===== src/rtl/symm_pkg.sv =====
// rtl/symm_pkg.sv - shared state type, derived counts and saturation helpers for symm_orth_seq
package symm_pkg;

  typedef enum logic [1:0] {IDLE, PH1, PH2, DONE} state_t;

  function automatic int ph1_len(input int n);
    return n * n * (n + 1) / 2;
  endfunction

  function automatic int ph2_len(input int n);
    return n * n * n;
  endfunction

  function automatic int cnt_w(input int n);
    return $clog2(n);
  endfunction

  localparam int N_DEF   = 4;
  localparam int DW_DEF  = 26;
  localparam int PH1_LEN = ph1_len(N_DEF);
  localparam int PH2_LEN = ph2_len(N_DEF);
  localparam int CNT_W   = cnt_w(N_DEF);
  localparam longint DW_MAX = (64'sd1 <<< (DW_DEF - 1)) - 64'sd1;
  localparam longint DW_MIN = -(64'sd1 <<< (DW_DEF - 1));

  // Values arrive sign-extended to 64 bits, so any accumulator up to 64 bits fits.
  function automatic logic signed [63:0] sat_w(input logic signed [63:0] x, input int w);
    logic signed [63:0] hi;
    logic signed [63:0] lo;
    hi = (64'sd1 <<< (w - 1)) - 64'sd1;
    lo = -(64'sd1 <<< (w - 1));
    if (x > hi) return hi;
    if (x < lo) return lo;
    return x;
  endfunction

  function automatic logic sat_hit(input logic signed [63:0] x, input int w);
    logic signed [63:0] hi;
    logic signed [63:0] lo;
    hi = (64'sd1 <<< (w - 1)) - 64'sd1;
    lo = -(64'sd1 <<< (w - 1));
    return (x > hi) || (x < lo);
  endfunction

endpackage


===== src/rtl/symm_mac.sv =====
// rtl/symm_mac.sv - shared signed multiply, floor-shift and accumulate unit
module symm_mac #(
  parameter int DW   = 26,
  parameter int FRAC = 13,
  parameter int ACCW = 2 * DW
) (
  input  logic                   clk,
  input  logic                   rst,
  input  logic                   i_en,
  input  logic                   i_first,
  input  logic signed [DW-1:0]   i_a,
  input  logic signed [DW-1:0]   i_b,
  output logic signed [ACCW-1:0] o_sum
);

  logic signed [2*DW-1:0] w_prod;
  logic signed [2*DW-1:0] w_shift;
  logic signed [ACCW-1:0] w_term;
  logic signed [ACCW-1:0] w_base;
  logic signed [ACCW-1:0] r_acc;

  assign w_prod  = i_a * i_b;
  assign w_shift = w_prod >>> FRAC;
  assign w_term  = ACCW'(w_shift);
  assign w_base  = i_first ? {ACCW{1'b0}} : r_acc;
  // Sum includes the current term so the last element value is usable in the same cycle.
  assign o_sum   = w_base + w_term;

  always_ff @(posedge clk) begin
    if (rst) begin
      r_acc <= '0;
    end else if (i_en) begin
      r_acc <= o_sum;
    end
  end

endmodule


===== src/rtl/symm_orth_seq.sv =====
// rtl/symm_orth_seq.sv - sequential symmetric decorrelation engine (0.5*W*W'*W or 1.5W - 0.5*W*W'*W)
module symm_orth_seq
  import symm_pkg::*;
#(
  parameter int N    = 4,
  parameter int DW   = 26,
  parameter int FRAC = 13,
  parameter int ACCW = 2 * DW
) (
  input  logic              clk_orth,
  input  logic              rst_orth,
  input  logic              start,
  input  logic              mode,
  input  logic [N*N*DW-1:0] w_in,
  output logic [N*N*DW-1:0] w_out,
  output logic              busy,
  output logic              done,
  output logic              sat
);

  localparam int CW = cnt_w(N);
  localparam logic [CW-1:0] LAST = CW'(N - 1);

  state_t r_state;
  state_t w_next;

  logic [CW-1:0] r_i;
  logic [CW-1:0] r_j;
  logic [CW-1:0] r_k;
  logic          r_mode;
  logic          r_sat;

  logic signed [DW-1:0] r_w [N][N];
  logic signed [DW-1:0] r_g [N][N];
  logic signed [DW-1:0] r_h [N][N];

  logic                   w_k_last;
  logic                   w_j_last;
  logic                   w_i_last;
  logic                   w_run_end;
  logic signed [DW-1:0]   w_a;
  logic signed [DW-1:0]   w_b;
  logic signed [ACCW-1:0] w_sum;
  logic signed [63:0]     w_sum64;
  logic signed [DW-1:0]   w_g_val;
  logic                   w_g_hit;
  logic signed [ACCW-1:0] w_wext;
  logic signed [ACCW-1:0] w_post;
  logic signed [63:0]     w_post64;
  logic signed [DW-1:0]   w_res;
  logic                   w_h_hit;

  assign w_k_last  = (r_k == LAST);
  assign w_j_last  = (r_j == LAST);
  assign w_i_last  = (r_i == LAST);
  assign w_run_end = (r_state == PH2) && w_k_last && w_j_last && w_i_last;

  assign busy = (r_state == PH1) || (r_state == PH2);
  assign done = (r_state == DONE);

  always_ff @(posedge clk_orth) begin
    if (rst_orth) begin
      r_state <= IDLE;
    end else begin
      r_state <= w_next;
    end
  end

  always_comb begin
    w_next = r_state;
    case (r_state)
      IDLE: if (start) w_next = PH1;
      PH1:  if (w_k_last && w_j_last && w_i_last) w_next = PH2;
      PH2:  if (w_k_last && w_j_last && w_i_last) w_next = DONE;
      DONE: w_next = IDLE;
      default: w_next = IDLE;
    endcase
  end

  // PH1 walks the upper triangle (j starts at i); PH2 walks the full matrix.
  always_ff @(posedge clk_orth) begin
    if (rst_orth) begin
      r_i    <= '0;
      r_j    <= '0;
      r_k    <= '0;
      r_mode <= 1'b0;
      r_sat  <= 1'b0;
    end else begin
      case (r_state)
        IDLE: begin
          if (start) begin
            r_i    <= '0;
            r_j    <= '0;
            r_k    <= '0;
            r_mode <= mode;
            r_sat  <= 1'b0;
          end
        end
        PH1: begin
          if (w_k_last) begin
            r_k <= '0;
            if (w_g_hit) r_sat <= 1'b1;
            if (w_j_last) begin
              if (w_i_last) begin
                r_i <= '0;
                r_j <= '0;
              end else begin
                r_i <= r_i + 1'b1;
                r_j <= r_i + 1'b1;
              end
            end else begin
              r_j <= r_j + 1'b1;
            end
          end else begin
            r_k <= r_k + 1'b1;
          end
        end
        PH2: begin
          if (w_k_last) begin
            r_k <= '0;
            if (w_h_hit) r_sat <= 1'b1;
            if (w_j_last) begin
              r_j <= '0;
              r_i <= w_i_last ? '0 : r_i + 1'b1;
            end else begin
              r_j <= r_j + 1'b1;
            end
          end else begin
            r_k <= r_k + 1'b1;
          end
        end
        default: ;
      endcase
    end
  end

  always_comb begin
    w_a = r_w[r_i][r_k];
    w_b = r_w[r_j][r_k];
    if (r_state == PH2) begin
      w_a = r_g[r_i][r_k];
      w_b = r_w[r_k][r_j];
    end
  end

  symm_mac #(
    .DW   (DW),
    .FRAC (FRAC),
    .ACCW (ACCW)
  ) u_mac (
    .clk     (clk_orth),
    .rst     (rst_orth),
    .i_en    (busy),
    .i_first (r_k == '0),
    .i_a     (w_a),
    .i_b     (w_b),
    .o_sum   (w_sum)
  );

  always_comb begin
    w_sum64  = 64'(w_sum);
    w_g_val  = DW'(sat_w(w_sum64, DW));
    w_g_hit  = sat_hit(w_sum64, DW);
    w_wext   = ACCW'(r_w[r_i][r_j]);
    w_post   = r_mode ? (w_wext + (w_wext >>> 1)) - (w_sum >>> 1) : (w_sum >>> 1);
    w_post64 = 64'(w_post);
    w_res    = DW'(sat_w(w_post64, DW));
    w_h_hit  = sat_hit(w_post64, DW);
  end

  always_ff @(posedge clk_orth) begin
    if (r_state == IDLE && start) begin
      for (int r = 0; r < N; r++) begin
        for (int c = 0; c < N; c++) begin
          r_w[r][c] <= w_in[(r*N+c)*DW +: DW];
        end
      end
    end
    if (r_state == PH1 && w_k_last) begin
      r_g[r_i][r_j] <= w_g_val;
      r_g[r_j][r_i] <= w_g_val;
    end
    if (r_state == PH2 && w_k_last) begin
      r_h[r_i][r_j] <= w_res;
    end
  end

  // The final element is still in flight on the last PH2 cycle, so it bypasses the buffer.
  always_ff @(posedge clk_orth) begin
    if (rst_orth) begin
      w_out <= '0;
      sat   <= 1'b0;
    end else if (w_run_end) begin
      for (int r = 0; r < N; r++) begin
        for (int c = 0; c < N; c++) begin
          if (r == N - 1 && c == N - 1) begin
            w_out[(r*N+c)*DW +: DW] <= w_res;
          end else begin
            w_out[(r*N+c)*DW +: DW] <= r_h[r][c];
          end
        end
      end
      sat <= r_sat | w_h_hit;
    end
  end

endmodule

===== config.mk =====
export PLATFORM = ihp-sg13g2
export DESIGN_NAME = symm_orth_seq
export DESIGN_NICKNAME = d
export VERILOG_FILES = /design/src/rtl/symm_pkg.sv /design/src/rtl/symm_mac.sv /design/src/rtl/symm_orth_seq.sv
export SDC_FILE = /design/constraint.sdc
export NUM_CORES = 2
export LEC_CHECK = 0
export BUFFER_PORTS_ARGS = -buffer_cell sg13g2_buf_2
export CAP_MARGIN = 20
export CORE_ASPECT_RATIO = 1.1
export CORE_MARGIN = 24
export CORE_UTILIZATION = 35
export CTS_BUF_LIST = sg13g2_buf_16
export DETAILED_ROUTE_END_ITERATION = 6
export GPL_TIMING_DRIVEN = 0
export PLACE_DENSITY = 0.51
export SYNTH_ARGS = -nofsm -noshare
export SYNTH_HDL_FRONTEND = slang
export SYNTH_SLANG_ARGS = --single-unit

===== constraint.sdc =====
create_clock -name clk_orth -period 15.4 [get_ports clk_orth]
set_clock_uncertainty 0.15 [all_clocks]
set_input_delay 4.62 -clock clk_orth [delete_from_list [all_inputs] [get_ports clk_orth]]
set_output_delay 4.62 -clock clk_orth [all_outputs]
set_load 0.005 [all_outputs]

# Yosys cells after proc, flatten, opt, wreduce, memory -nomap -nowiden
# Memory sizes are Yosys's and may differ from the RTL's. A register that Yosys moved wholly into a read port is not among the register bits.
# Index checks and enable logic that the tools add are counted.
[word_totals] regBits=479 ram_bits=1248 in_bits=420 output_inout_bits=419 word_cells=144 mem_count=3
[mem_list] memory="r_g" depth=4 word_bits=104 rd=1 rd_ports_with_merged_regs=1 wr=2 line="symm_orth_seq.sv:34" text="logic signed [DW-1:0] r_g [N][N];"
[mem_list] memory="r_h" depth=4 word_bits=104 rd=4 rd_ports_with_merged_regs=4 wr=1 line="symm_orth_seq.sv:35" text="logic signed [DW-1:0] r_h [N][N];"
[mem_list] memory="r_w" depth=4 word_bits=104 rd=3 rd_ports_with_merged_regs=3 wr=4 line="symm_orth_seq.sv:33" text="logic signed [DW-1:0] r_w [N][N];"
[classes] add_sub_neg=6 mul=1 magnitude_cmp=9 eq_ne=15 muxes=74 bitwise=4 reduce_logical=23
[op_table] op="$mux 26" count=22
[op_table] op="$mux 104" count=3
[op_table] op="$bmux 26 s2" count=5
[op_table] op="$demux 26 s2" count=2
[op_table] op="$gt 52x26->1 const B" count=2
[op_table] op="$lt 52x26->1 const B" count=2
[op_table] op="$mux 52" count=2
[op_table] op="$add 52x39->52" count=1
[op_table] op="$mul 26x26->52" count=1
[op_table] op="$sub 27x51->52" count=1
[op_table] op="$mux 2" count=20
[op_table] op="$add 26x25->27" count=1
[op_table] op="$mux 1" count=15
[op_table] op="$eq 2x2->1 const B" count=5
[op_table] op="$ne 2x2->1 const B" count=5
[op_table] op="$ge 3x3->1 const B" count=3
[op_table] op="$logic_and 1x1->1" count=9
[op_table] op="$not 2->3" count=3
[op_table] op="$ne 2x1->1 const B" count=4
[op_table] op="$pmux 2 s2" count=2
[op_table] op="$pmux 2 s4" count=1
[op_table] op="$reduce_and 4->1" count=2
[op_table] op="$add 2x1->2 const B" count=3
[op_table] op="$lt 3x1->1 const B" count=2
[op_table] op="12 further kinds" count=16

# Depth between registers and ports, before layout
[logic_depth] ltp_word=14 ltp_mapped=80

# Modules after synthesis
# From an unflattened synthesis, not the netlist that was laid out.
[hier_totals] cells_unflattened=15830 hier_area_um2=234694.2
[modules_own_cells] module="symm_orth_seq" n_inst=1 cells_each=8028 area_each_um2=151482.1 seq_area_each_um2=73434.2
[modules_own_cells] module="symm_mac" n_inst=1 cells_each=7802 area_each_um2=83212.1 seq_area_each_um2=2547.4

# Worst setup path after synthesis
# No wires, ideal clock.
[synth_timing] path_type="reg2reg" startpoint="register with a tool-made name" endpoint="memory r_h[1][102] in the netlist's numbering" t_arrival_ps=7997 path_slack_ps=7135 path_stages_with_launch=72 path_buffers=24 synth_period_minus_slack_ps=8265 cell_sequence="dfrbpq_1 buf_16 buf_16 mux4_1 nor3_1 or4_1 buf_4 a21o_1 buf_2 nor3_1 xnor2_1 xnor2_1 xor2_1 mux2_1 nor4_1 buf_2 xnor2_1 xnor2_1 [36 not listed] a22oi_1 buf_2 o21ai_1 buf_2 a21o_2 buf_8 nand2b_2 a221oi_1 xor2_1 nand4_1 nor3_2 a21oi_2 buf_8 buf_16 o21ai_1 buf_8 buf_16 mux2_2"
[synth_lines] element="to (decl)" line="symm_orth_seq.sv:35"

==> results_dict.tcl <==
set metrics [dict create \
    metal3_length_um 437000 \
    use_metal4 0.0374 \
    drv_fanout 1 \
    nWellTaps 0 \
    period_share 0.948 \
    detailedRoute.firstIterationViolations 12025 \
    cts_buffers 236 \
    htree_num_levels 5 \
    antenna_found_initial 39 \
    die_h_um 916 \
    synthMuxAreaShare 0.143 \
    crit_required_ns 15.55 \
    firstDrtPassIters 5 \
    nets 19936 \
    cp_max_fo 8 \
    cts_buffer_depth 4 \
    cpPeakStageDelay_ns 0.78 \
    io_pins 839 \
    grt_pass1_wl_um 1230000 \
    path_delay_family "buffers and inverters" \
    postPlaceCellArea_sq_um 265000 \
    placed_cells 19242 \
    cts_tree "built" \
    fin_ws_ns 0.797 \
    busiest_layer "Metal2" \
    maxCapViolations 0 \
    die_x_um 837 \
    gp_congestion 0.628 \
    finalMaxSlewViolations 0 \
    violations "max-fanout violations" \
    cts_root_buf "buf_16" \
    syn_to_final_growth_pct 15.5 \
    grt_usage 0.152 \
    dieArea_sq_um 767000 \
    row_count 229 \
    grt_max_degree 9 \
    avgViaCountPerCell 6.68 \
    crit_path_start_kind "flip-flop" \
    worst_path_most_repeated_cell "a221oi_1" \
    setup_violations 0 \
    wl_metal4_um 106000 \
    slew_headroom 0.599 \
    cp.arrival_ns 14.75 \
    fp.coreArea_sq_um 683000 \
    synth-xor-area-share 0.0846 \
    grt_pass1_vias 124096 \
    pre_cts_slack_ns -2.56 \
    start_util 0.351 \
    grt_use_metal2 0.316 \
    path_clk_slew_ns 0.03 \
    final_common_cell "nand2_1" \
    worstMarginPinSlew_ns 1.01 \
    drive_gt1_frac 0.125 \
    cts_hold_buf 0 \
    final_cells 19531 \
    synthDistinctLibCells 45 \
    synth_area_per_cell_sq_um 15.0 \
    critical_path_class "reg -> reg" \
    synth_comb_area_leader "simple AND/OR/NAND/NOR gates" \
    yosysSeqAreaShare 0.317 \
    run_status "finished, violations left" \
    layout_min_cycle_time_ns 14.60 \
    netlist_area_sq_um 240000 \
    metal2_length_um 394000 \
    synthSimpleGateAreaFrac 0.196 \
    final_cell_mix "nand2_1 (2,336), buf_1 (2,270), tiehi (1,551), dfrbpq_1 (1,550), buf_2 (1,355)" \
    cts_sinks 1551 \
    worst_setup_path_end_kind "flip-flop" \
    hp-class "reg -> reg" \
    dp_hpwl_um 811000 \
    synthCells 15996 \
    critPathSlowestCell "a221oi_1" \
    hold_violations 0 \
    yosysWarnings 1 \
    drt-total-wl_um 947000 \
    grt_overflow 0 \
    wl_per_cell_um 48.5 \
    synth_flop_cell "dfrbpq_1" \
    design_area_sq_um 277000 \
    grt.metal3_usage 0.256 \
    clk-insertion-delay-late_ns 0.44 \
    antenna_left 0 \
    via_count 130416 \
    io_buffer_count 836 \
    drcViolationCount 0 \
    clock.fmax_mhz 68.5 \
    synth_compound_area_frac 0.139 \
    synth-seq-cells 1551 \
    crit_buf_inv 36 \
]
==> cell usage after synthesis (3+ instances only) <==
library cell | number | area (sq um)
nand2_1 | 2336 | 17000
dfrbpq_1 | 1551 | 76000
buf_1 | 1521 | 11000
a21oi_1 | 1170 | 10600
o21ai_1 | 1144 | 10400
mux2_1 | 1086 | 19700
xnor2_1 | 1049 | 15200
nor2_1 | 866 | 6290
nand3_1 | 471 | 4270
buf_2 | 406 | 3680
mux4_1 | 378 | 14400
a21o_1 | 356 | 4520
xor2_1 | 349 | 5070
a22oi_1 | 317 | 3440
and2_1 | 310 | 2810
buf_8 | 267 | 6300
buf_4 | 264 | 3830
nor3_1 | 259 | 2350
inv_1 | 236 | 1280
a221oi_1 | 235 | 3410
nand2b_1 | 209 | 1900
or2_1 | 178 | 1610
nand4_1 | 175 | 1910
and3_1 | 122 | 1550
or3_1 | 120 | 1520
nor2b_1 | 115 | 1040
and4_1 | 83 | 1200
nor4_1 | 75 | 816
buf_16 | 63 | 2860
a21oi_2 | 59 | 856
nand2_2 | 48 | 523
nand3b_1 | 48 | 610
or4_1 | 34 | 494
nor4_2 | 24 | 523
nor2_2 | 21 | 229
mux2_2 | 13 | 259
nor3_2 | 11 | 180
inv_2 | 10 | 72.6
nor2b_2 | 7 | 88.9
a21o_2 | 3 | 43.5
==> area by class of cell <==
type,instances,area [sq um]
clock buffers,246,11200
tie cells,1551,11300
multi-input cells,11675,135000
clock inverters,1,10.9
diodes,6,32.7
flip-flops and latches,1551,76000
inverters,248,1380
fillers,43200,406000
plain buffers,2521,27700
repair buffers,1732,14600
==> layer usage <==
layer | vias up | share of wire
Metal1 | 61281 | -
Metal2 | 61790 | 0.42
Metal3 | 6810 | 0.46
Metal4 | 535 | 0.11
Metal5 | - | 0.011
==> state kept, by name (all words and copies together) (netlist names), named ones only <==
| name | cells |
|---|---|
| r_sat | 1 |
| r_mode | 1 |
| r_w | 416 |
| r_i | 2 |
| r_h | 390 |
| r_state | 2 |
| w_out | 416 |
| r_k | 2 |
| r_j | 2 |
| r_g | 260 |
| u_mac.r_acc | 52 |
| sat | 1 |
==> through the flow <==
step	TNS, ns	hold slack [ns]	util
after floorplan	0	0.112	-
after global placement	0	0.121	0.379
after detailed placement	-1151.03	0.126	0.388
after CTS	0	0.0858	0.405
after global routing	-0.000936	0.107	0.405
final	0	0.133	0.406
==> tightest hold or removal path, stage by stage, from the launching register on <==
cell and delay [ns]:
dfrbpq_1 0.17, nand2_1 0.04, o21ai_1 0.04
==> cells by family after synthesis <==
group / count (synthesis)
other cells: 1
simple gates: 5516
buf+inv: 2769
flops: 1551
compound gates: 3284
xor+xnor: 1398
mux: 1477
==> final timing paths <==
path,start,to,slack (ns),depth (start not counted)
max reg2reg,flip-flop,r_h[0][67]$_DFFE_PP_,0.80,80
min,r_g[1][70]$_DFFE_PP_,r_g[1][70]$_DFFE_PP_,0.13,2
max,flip-flop,r_h[0][67]$_DFFE_PP_,0.80,80
min reg2reg,r_g[1][70]$_DFFE_PP_,r_g[1][70]$_DFFE_PP_,0.13,2
==> what timing repair did <==
action | in CTS | in global routing
gates resized for setup | 90 | 82
endpoints found under the setup margin | 678 | 412
pin swaps | 12 | 32
setup buffers | 8 | 28
Power is left out: the tool's default activity adds up to more than one toggle a clock period on the data nets, which glitch-free logic cannot reach.
